--- src/rtl/lcd_bus_pkg.sv ---
// Shared definitions for the 8080-style LCD bus receiver.
//   - Command codes the receiver decodes (CASET, PASET, RAMWR).
//   - Receiver FSM state encoding.
//   - RGB565 to RGB444 pixel conversion.
package lcd_bus_pkg;

    localparam logic [7:0] CMD_CASET = 8'h2A;
    localparam logic [7:0] CMD_PASET = 8'h2B;
    localparam logic [7:0] CMD_RAMWR = 8'h2C;

    typedef enum logic [2:0] {
        IDLE,
        CASET_ARG,
        PASET_ARG,
        RAMWR_HI,
        RAMWR_LO,
        SKIP
    } lcd_state_t;

    // Keep the top four bits of each colour channel: R5 -> R4, G6 -> G4, B5 -> B4.
    function automatic logic [11:0] rgb565_to_444(input logic [15:0] p);
        return {p[15:12], p[10:7], p[4:1]};
    endfunction

endpackage

--- src/rtl/lcd_wr_sync.sv ---
// Input synchronizer and write-strobe edge detector for the LCD bus.
// All bus pins pass through SYNC_STAGES flops; a rising edge of the
// synchronized write strobe is registered together with the bus values
// seen in that same cycle.
// Ports:
//   clk_i      clock
//   rst_ni     synchronous active-low reset
//   db_i       raw data bus
//   wr_i       raw write strobe
//   dc_i       raw data/command select
//   rd_i       raw read strobe
//   lcd_rst_i  raw panel reset (active low)
//   ev_o       one-cycle write event
//   db_o       data byte captured with the event
//   dc_o       data/command flag captured with the event
//   rd_o       read strobe level captured with the event
//   lcd_rst_o  synchronized panel reset (active low)
module lcd_wr_sync #(
    parameter int SYNC_STAGES = 2
) (
    input  logic       clk_i,
    input  logic       rst_ni,
    input  logic [7:0] db_i,
    input  logic       wr_i,
    input  logic       dc_i,
    input  logic       rd_i,
    input  logic       lcd_rst_i,
    output logic       ev_o,
    output logic [7:0] db_o,
    output logic       dc_o,
    output logic       rd_o,
    output logic       lcd_rst_o
);

    // Bundle layout: {lcd_rst, rd, dc, wr, db[7:0]}
    localparam int          SYNC_W   = 12;
    // Write strobe flops reset high so releasing reset with wr idle-high
    // cannot look like a rising edge.
    localparam logic [11:0] SYNC_RST = 12'h100;

    logic [SYNC_W-1:0] sync_q [SYNC_STAGES];
    logic [SYNC_W-1:0] sync_s;
    logic              wr_prev_q;
    logic              ev_q;
    logic [7:0]        db_q;
    logic              dc_q;
    logic              rd_q;

    assign sync_s = sync_q[SYNC_STAGES-1];

    always_ff @(posedge clk_i) begin
        if (!rst_ni) begin
            for (int i = 0; i < SYNC_STAGES; i++) begin
                sync_q[i] <= SYNC_RST;
            end
            wr_prev_q <= 1'b1;
            ev_q      <= 1'b0;
            db_q      <= 8'h00;
            dc_q      <= 1'b0;
            rd_q      <= 1'b0;
        end else begin
            sync_q[0] <= {lcd_rst_i, rd_i, dc_i, wr_i, db_i};
            for (int i = 1; i < SYNC_STAGES; i++) begin
                sync_q[i] <= sync_q[i-1];
            end
            wr_prev_q <= sync_s[8];
            ev_q      <= sync_s[8] & ~wr_prev_q;
            db_q      <= sync_s[7:0];
            dc_q      <= sync_s[9];
            rd_q      <= sync_s[10];
        end
    end

    assign ev_o      = ev_q;
    assign db_o      = db_q;
    assign dc_o      = dc_q;
    assign rd_o      = rd_q;
    assign lcd_rst_o = sync_s[11];

endmodule

--- src/rtl/lcd_bus_receiver.sv ---
// Receiver for an 8080-style LCD controller bus. Decodes CASET/PASET window
// setup and RAMWR pixel streams (RGB565, two bytes per pixel) into pixel
// writes with (x, y) coordinates and RGB444 colour.
// Ports:
//   clk          clock
//   resetN       synchronous active-low reset
//   lcd_db       8-bit parallel data bus
//   lcd_wr       write strobe, data taken on its rising edge
//   lcd_d_c      0 = command, 1 = data
//   lcd_rd       read strobe, must be high during writes
//   lcd_reset    panel reset, active low
//   cmd_valid    pulse per accepted command byte
//   cmd_code     last command byte
//   frame_start  pulse per RAMWR command
//   pxl_valid    pulse per completed pixel
//   pxl_x/pxl_y  pixel coordinates
//   pxl_rgb      RGB444 {R,G,B}
//   err_protocol pulse per protocol violation
module lcd_bus_receiver
    import lcd_bus_pkg::*;
#(
    parameter int LCD_WIDTH   = 320,
    parameter int LCD_HEIGHT  = 240,
    parameter int SYNC_STAGES = 2
) (
    input  logic        clk,
    input  logic        resetN,
    input  logic [7:0]  lcd_db,
    input  logic        lcd_wr,
    input  logic        lcd_d_c,
    input  logic        lcd_rd,
    input  logic        lcd_reset,
    output logic        cmd_valid,
    output logic [7:0]  cmd_code,
    output logic        frame_start,
    output logic        pxl_valid,
    output logic [9:0]  pxl_x,
    output logic [8:0]  pxl_y,
    output logic [11:0] pxl_rgb,
    output logic        err_protocol
);

    localparam logic [9:0] XE_RST = 10'(LCD_WIDTH - 1);
    localparam logic [8:0] YE_RST = 9'(LCD_HEIGHT - 1);

    logic       ev_s, dc_s, rd_s, lcd_rst_s;
    logic [7:0] db_s;

    lcd_wr_sync #(.SYNC_STAGES(SYNC_STAGES)) u_sync (
        .clk_i     (clk),
        .rst_ni    (resetN),
        .db_i      (lcd_db),
        .wr_i      (lcd_wr),
        .dc_i      (lcd_d_c),
        .rd_i      (lcd_rd),
        .lcd_rst_i (lcd_reset),
        .ev_o      (ev_s),
        .db_o      (db_s),
        .dc_o      (dc_s),
        .rd_o      (rd_s),
        .lcd_rst_o (lcd_rst_s)
    );

    lcd_state_t  state_q, state_d;
    logic [1:0]  arg_cnt_q, arg_cnt_d;
    logic [23:0] arg_q, arg_d;
    logic [7:0]  hi_q, hi_d;
    logic [9:0]  xs_q, xs_d, xe_q, xe_d, x_q, x_d;
    logic [8:0]  ys_q, ys_d, ye_q, ye_d, y_q, y_d;
    logic        cmd_valid_q, cmd_valid_d;
    logic [7:0]  cmd_code_q, cmd_code_d;
    logic        frame_start_q, frame_start_d;
    logic        pxl_valid_q, pxl_valid_d;
    logic [9:0]  pxl_x_q, pxl_x_d;
    logic [8:0]  pxl_y_q, pxl_y_d;
    logic [11:0] pxl_rgb_q, pxl_rgb_d;
    logic        err_q, err_d;
    logic [15:0] win_lo, win_hi, win_lim;

    always_comb begin
        state_d       = state_q;
        arg_cnt_d     = arg_cnt_q;
        arg_d         = arg_q;
        hi_d          = hi_q;
        xs_d          = xs_q;
        xe_d          = xe_q;
        ys_d          = ys_q;
        ye_d          = ye_q;
        x_d           = x_q;
        y_d           = y_q;
        cmd_valid_d   = 1'b0;
        cmd_code_d    = cmd_code_q;
        frame_start_d = 1'b0;
        pxl_valid_d   = 1'b0;
        pxl_x_d       = pxl_x_q;
        pxl_y_d       = pxl_y_q;
        pxl_rgb_d     = pxl_rgb_q;
        err_d         = 1'b0;
        // Window candidate: first two argument bytes are the start, the
        // buffered third byte plus the current byte form the end.
        win_lo        = arg_q[23:8];
        win_hi        = {arg_q[7:0], db_s};
        win_lim       = (state_q == CASET_ARG) ? 16'(LCD_WIDTH) : 16'(LCD_HEIGHT);

        if (ev_s) begin
            if (!rd_s) begin
                // Bus contention: drop the byte, keep all state.
                err_d = 1'b1;
            end else if (!dc_s) begin
                cmd_valid_d = 1'b1;
                cmd_code_d  = db_s;
                arg_cnt_d   = 2'd0;
                // A command interrupting a pixel loses the buffered high byte.
                err_d       = (state_q == RAMWR_LO);
                case (db_s)
                    CMD_CASET: state_d = CASET_ARG;
                    CMD_PASET: state_d = PASET_ARG;
                    CMD_RAMWR: begin
                        state_d       = RAMWR_HI;
                        frame_start_d = 1'b1;
                        x_d           = xs_q;
                        y_d           = ys_q;
                    end
                    default:   state_d = SKIP;
                endcase
            end else begin
                case (state_q)
                    CASET_ARG, PASET_ARG: begin
                        if (arg_cnt_q != 2'd3) begin
                            arg_d     = {arg_q[15:0], db_s};
                            arg_cnt_d = arg_cnt_q + 2'd1;
                        end else begin
                            arg_cnt_d = 2'd0;
                            state_d   = IDLE;
                            if (win_lo > win_hi || win_hi >= win_lim) begin
                                err_d = 1'b1;
                            end else if (state_q == CASET_ARG) begin
                                xs_d = win_lo[9:0];
                                xe_d = win_hi[9:0];
                            end else begin
                                ys_d = win_lo[8:0];
                                ye_d = win_hi[8:0];
                            end
                        end
                    end
                    RAMWR_HI: begin
                        hi_d    = db_s;
                        state_d = RAMWR_LO;
                    end
                    RAMWR_LO: begin
                        pxl_valid_d = 1'b1;
                        pxl_x_d     = x_q;
                        pxl_y_d     = y_q;
                        pxl_rgb_d   = rgb565_to_444({hi_q, db_s});
                        state_d     = RAMWR_HI;
                        if (x_q < xe_q) begin
                            x_d = x_q + 10'd1;
                        end else begin
                            x_d = xs_q;
                            y_d = (y_q == ye_q) ? ys_q : y_q + 9'd1;
                        end
                    end
                    default: ;
                endcase
            end
        end
    end

    // Panel reset behaves exactly like resetN for everything after the
    // synchronizer; err_q is cleared too, so no error can escape it.
    always_ff @(posedge clk) begin
        if (!resetN || !lcd_rst_s) begin
            state_q       <= IDLE;
            arg_cnt_q     <= 2'd0;
            arg_q         <= 24'h0;
            hi_q          <= 8'h00;
            xs_q          <= 10'd0;
            xe_q          <= XE_RST;
            ys_q          <= 9'd0;
            ye_q          <= YE_RST;
            x_q           <= 10'd0;
            y_q           <= 9'd0;
            cmd_valid_q   <= 1'b0;
            cmd_code_q    <= 8'h00;
            frame_start_q <= 1'b0;
            pxl_valid_q   <= 1'b0;
            pxl_x_q       <= 10'd0;
            pxl_y_q       <= 9'd0;
            pxl_rgb_q     <= 12'h000;
            err_q         <= 1'b0;
        end else begin
            state_q       <= state_d;
            arg_cnt_q     <= arg_cnt_d;
            arg_q         <= arg_d;
            hi_q          <= hi_d;
            xs_q          <= xs_d;
            xe_q          <= xe_d;
            ys_q          <= ys_d;
            ye_q          <= ye_d;
            x_q           <= x_d;
            y_q           <= y_d;
            cmd_valid_q   <= cmd_valid_d;
            cmd_code_q    <= cmd_code_d;
            frame_start_q <= frame_start_d;
            pxl_valid_q   <= pxl_valid_d;
            pxl_x_q       <= pxl_x_d;
            pxl_y_q       <= pxl_y_d;
            pxl_rgb_q     <= pxl_rgb_d;
            err_q         <= err_d;
        end
    end

    assign cmd_valid    = cmd_valid_q;
    assign cmd_code     = cmd_code_q;
    assign frame_start  = frame_start_q;
    assign pxl_valid    = pxl_valid_q;
    assign pxl_x        = pxl_x_q;
    assign pxl_y        = pxl_y_q;
    assign pxl_rgb      = pxl_rgb_q;
    assign err_protocol = err_q;

endmodule

--- config.mk ---
export PLATFORM = asap7
export DESIGN_NAME = lcd_bus_receiver
export DESIGN_NICKNAME = d
export VERILOG_FILES = /design/src/rtl/lcd_bus_pkg.sv /design/src/rtl/lcd_wr_sync.sv /design/src/rtl/lcd_bus_receiver.sv
export SDC_FILE = /design/constraint.sdc
export NUM_CORES = 1
export LEC_CHECK = 0
export ABC_CLOCK_PERIOD_IN_PS = 520
export BUFFER_PORTS_ARGS = -buffer_cell BUFx2_ASAP7_75t_R
export CORE_AREA = 1 1 16.1 16.3
export CORNER = WC
export DETAILED_ROUTE_END_ITERATION = 10
export DIE_AREA = 0 0 17.1 17.3
export GPL_TIMING_DRIVEN = 0
export PLACE_DENSITY = 0.77
export SYNTH_ARGS = -nofsm -noshare
export SYNTH_HDL_FRONTEND = slang
export SYNTH_SLANG_ARGS = --single-unit
--- constraint.sdc ---
# times in ps, capacitances in fF
create_clock -name clk -period 520 [get_ports clk]
set_input_delay 78 -clock clk [delete_from_list [all_inputs] [get_ports clk]]
set_output_delay 78 -clock clk [all_outputs]
set_load 5 [all_outputs]
==> insert_results.sql <==
INSERT INTO impl_metrics (metric_group, metric, value, unit) VALUES
('job', 'cap_violations', '0', ''),
('timing', 'drv_slew', '0', ''),
('global_routing', 'groute.usage.overall', '10.01', '%'),
('floorplanning', 'ios', '57', ''),
('timing', 'timing_hold_violations_final', '0', ''),
('floorplanning', 'floorplan.rows', '56', ''),
('hold_path', 'min-delay-path-class', 'in -> reg', ''),
('detailed_routing', 'avgViaCountPerCell', '7.137', ''),
('logic_synthesis', 'synth-async-reset-ratio', '0', '%'),
('timing', 'tightestPinTransition', '111.3', 'ps'),
('final_layout', 'area_growth', '16.95', '%'),
('detailed_routing', 'detailedRoute.firstIterationViolations', '237', ''),
('run_status', 'run_status', 'finished with violations', ''),
('global_routing', 'global_route_wire_length_before_repair', '3.827', 'mm'),
('final_layout', 'post-route-util', '62.83', '%'),
('timing', 'rsz0062_at_grt', 'yes', ''),
('hold_path', 'timing.hold.worst_endpoint', 'u_sync.sync_q[0][8]', ''),
('logic_synthesis', 'synthCells', '984', ''),
('worst_setup_path', 'critical_path.max_stage_delay', '113', 'ps'),
('worst_setup_path', 'critPathTopFamily', 'compound AO/OA/AOI/OAI gates', ''),
('worst_setup_path', 'reg2reg_to', 'xs_q[3]', ''),
('timing', 'relative_slew_margins', '65.22', '%'),
('logic_synthesis', 'post-synth-top-area-cell', 'DFFHQNx1', ''),
('place', 'finalWeightedCongestion', '0.6054', ''),
('timing', 'postLayoutSetupSlackWorst', '-27.56', 'ps'),
('clock_tree', 'cts-htree-levels', '4', ''),
('detailed_routing', 'drc_errors', '0', ''),
('worst_setup_path', 'kind_of_start_point_of_the_critical_path', 'register', ''),
('run_status', 'failing_checks', 'negative setup slack', ''),
('floorplanning', 'initial_utilization', '53.73', '%'),
('clock_tree', 'max-clock-path-buffers', '2', ''),
('worst_setup_path', 'rr_worst_depth', '10', ''),
('worst_setup_path', 'timing.critical_path.arrival', '651', 'ps'),
('timing', 'timing.fmax', '1826', 'MHz'),
('place', 'total_cell_area_at_the_placement_stage', '130.0', 'um2'),
('place', 'hpwl', '1.783', 'mm'),
('floorplanning', 'fp.dieW', '17.10', 'um'),
('clock_tree', 'cts-root-buf', 'BUFx4', ''),
('final_layout', 'num_antenna_cells', '0', ''),
('timing', 'final_min_period_over_clock_period', '105.3', '%'),
('global_routing', 'grt_pass1_vias', '7764', ''),
('final_layout', 'multiInputGateArea', '55.54', 'um2'),
('worst_setup_path', 'cp_slowest_cell', 'DFFHQNx1', ''),
('logic_synthesis', 'cell_with_the_most_instances_after_synthesis', 'DFFHQNx1', ''),
('logic_synthesis', 'mappedNetlistArea', '122.4', 'um2'),
('power_and_ir_drop', 'post-layout-total-power', '0.6112', 'mW'),
('worst_setup_path', 'endpoint_kind', 'register', ''),
('logic_synthesis', 'synth_top_area_share', '40.98', '%'),
('final_layout', 'design.final.nets', '1139', ''),
('hold_path', 'hold-path-cell-count', '5', ''),
('final_layout', 'fraction_of_final_layout_cells_sized_beyond_drive_strength_1', '45.69', '%'),
('place', 'portBuffers', '56', ''),
('timing', 'final-setup-viol-count', '43', ''),
('floorplanning', 'coreArea', '227.8', 'um2'),
('logic_synthesis', 'yosysUniqueCellTypes', '38', ''),
('logic_synthesis', 'seq_area_frac_synth', '40.98', '%'),
('logic_synthesis', 'post_synthesis_xor_xnor_area_fraction', '2.573', '%'),
('clock_tree', 'clock_transition_time_at_the_flip_flop_clock_pins_of_the_worst_setup_and_hold_paths', '28', 'ps'),
('logic_synthesis', 'synthesis.nets', '998', ''),
('worst_setup_path', 'ws_path_type', 'reg -> reg', ''),
('worst_setup_path', 'timing.critical_path.mode_cell', 'OA211x2', ''),
('logic_synthesis', 'synthAdderAreaFrac', '0.6433', '%'),
('detailed_routing', 'route.antenna.remaining_nets', '0', ''),
('clock_tree', 'clock_sinks', '172', ''),
('logic_synthesis', 'yosys-top-cells-area', 'DFFHQNx1, OA211x2, BUFx2, INVx1, NAND2x1', ''),
('detailed_routing', 'dr_total_vias', '8921', ''),
('power_and_ir_drop', 'powerDensity', '4270', 'nW/um2'),
('clock_tree', 'insertion_delay_to_the_later_sink_of_the_worst_skew_pair', '129', 'ps'),
('final_layout', 'sequential_cell_area', '50.16', 'um2'),
('timing', 'fin_setup_tns', '-705.6', 'ps'),
('logic_synthesis', 'fraction_of_the_mapped_netlist_area_in_compound_gates', '19.90', '%');
-- flip-flops by register name, indices dropped and copies added (netlist names), 3 cells and up --
| register | cells |
|---|---|
| x_q | 10 |
| pxl_rgb | 12 |
| u_sync.db_o | 8 |
| ys_q | 9 |
| xs_q | 10 |
| y_q | 9 |
| pxl_y | 9 |
| u_sync.sync_q | 24 |
| xe_q | 10 |
| cmd_code | 8 |
| arg_q | 24 |
| state_q | 3 |
| hi_q | 7 |
| pxl_x | 10 |
| ye_q | 9 |
-- where the power goes --
part	switching (mW)	internal [mW]	total, mW
clock network	0.138	0.139	0.277
registers	0.00111	0.310	0.312
logic	0.0111	0.0103	0.0231
-- repair_timing --
| item | CTS | global route |
|---|---|---|
| setup endpoints to repair | 60 | 77 |
| endpoints found under the hold margin | 12 | 11 |
| hold buffers | 13 | 11 |
| setup buffers | 32 | 8 |
| gates resized for setup | 25 | 17 |
| pin swaps | 9 | 7 |
| cloned | 2 | 3 |
-- layer usage --
layer  global-route usage [%]  wire (um)
M2                      23.27        955
M6                          0          0
M4                      2.136        227
M3                      20.55       1257
M7                          0          0
M5                      2.727         66
-- how the worst max path moves through the flow --
stage	cells after the start	start	to
2_1_floorplan	10	u_sync.db_o[3]	xe_q[6]
3_3_place_gp	10	u_sync.db_o[3]	ys_q[6]
3_5_place_dp	10	u_sync.db_o[3]	ys_q[5]
4_1_cts	11	u_sync.db_o[7]	ys_q[5]
5_1_grt	11	u_sync.db_o[2]	xs_q[3]
6_report	10	u_sync.db_o[4]	xs_q[3]
-- cell families (layout without fill, tap and decap cells) --
logic type	after synthesis	after routing
AOI/OAI and AO/OA	213	213
xor gates and xnor gates	19	19
adders and majority gates	6	6
buffers and inverters	277	431
DFF	172	172
and+or+nand+nor	297	297
-- metrics by stage --
| step | instances | hold WS, ps | setup WS, ps |
|---|---|---|---|
| 3_3_place_gp | 1152 | 68.81 | -64.31 |
| 4_1_cts | 1231 | 1.269 | -27.28 |
| 3_5_place_dp | 1152 | 69.12 | -62.21 |
| 5_1_grt | 1250 | 19.78 | -37.87 |
| 2_1_floorplan | 984 | 67.36 | -14.41 |
| 6_report | 1250 | 26.07 | -27.56 |
-- final cells by class --
type / instances / share of cell area (%)
Buffer: 140 / 8.170
Clock buffer: 18 / 2.659
Clock inverter: 14 / 2.139
Inverter: 134 / 4.187
Multi-Input combinational cell: 535 / 38.80
Sequential cell: 172 / 35.04
Tap cell: 112 / 2.282
Timing Repair Buffer: 125 / 6.723
-- tightest hold or removal path: cells and delay by family --
family,cells,cell delay [ps]
buffers and inverters,4,88
and+or+nand+nor,1,11
-- cells in the final DEF (no fill, tap or decap), types with 3 or more instances in the layout --
master and instances:
XOR2x2 7, BUFx3 11, OR2x2 16, OAI22x1 6, BUFx2 235, BUFx4f 3, AO32x1 9, AND3x1 43
OR4x1 7, DFFHQNx1 172, BUFx12f 5, OA21x2 19, AND4x1 41, AO21x1 27, AOI21x1 23, AO21x2 17
INVx6 3, XNOR2x2 5, OAI21x1 7, INVx5 3, INVx2 9, XNOR2x1 7, AO221x1 6, OR3x1 47
CKINVDCx8 3, BUFx6f 10, MAJx2 6, INVx1 125, OA211x2 86, NOR2x1 30, NAND2x1 59, AO22x1 3
AND2x2 46, BUFx10 16
Note: power is estimated with default switching activity, not from simulation.
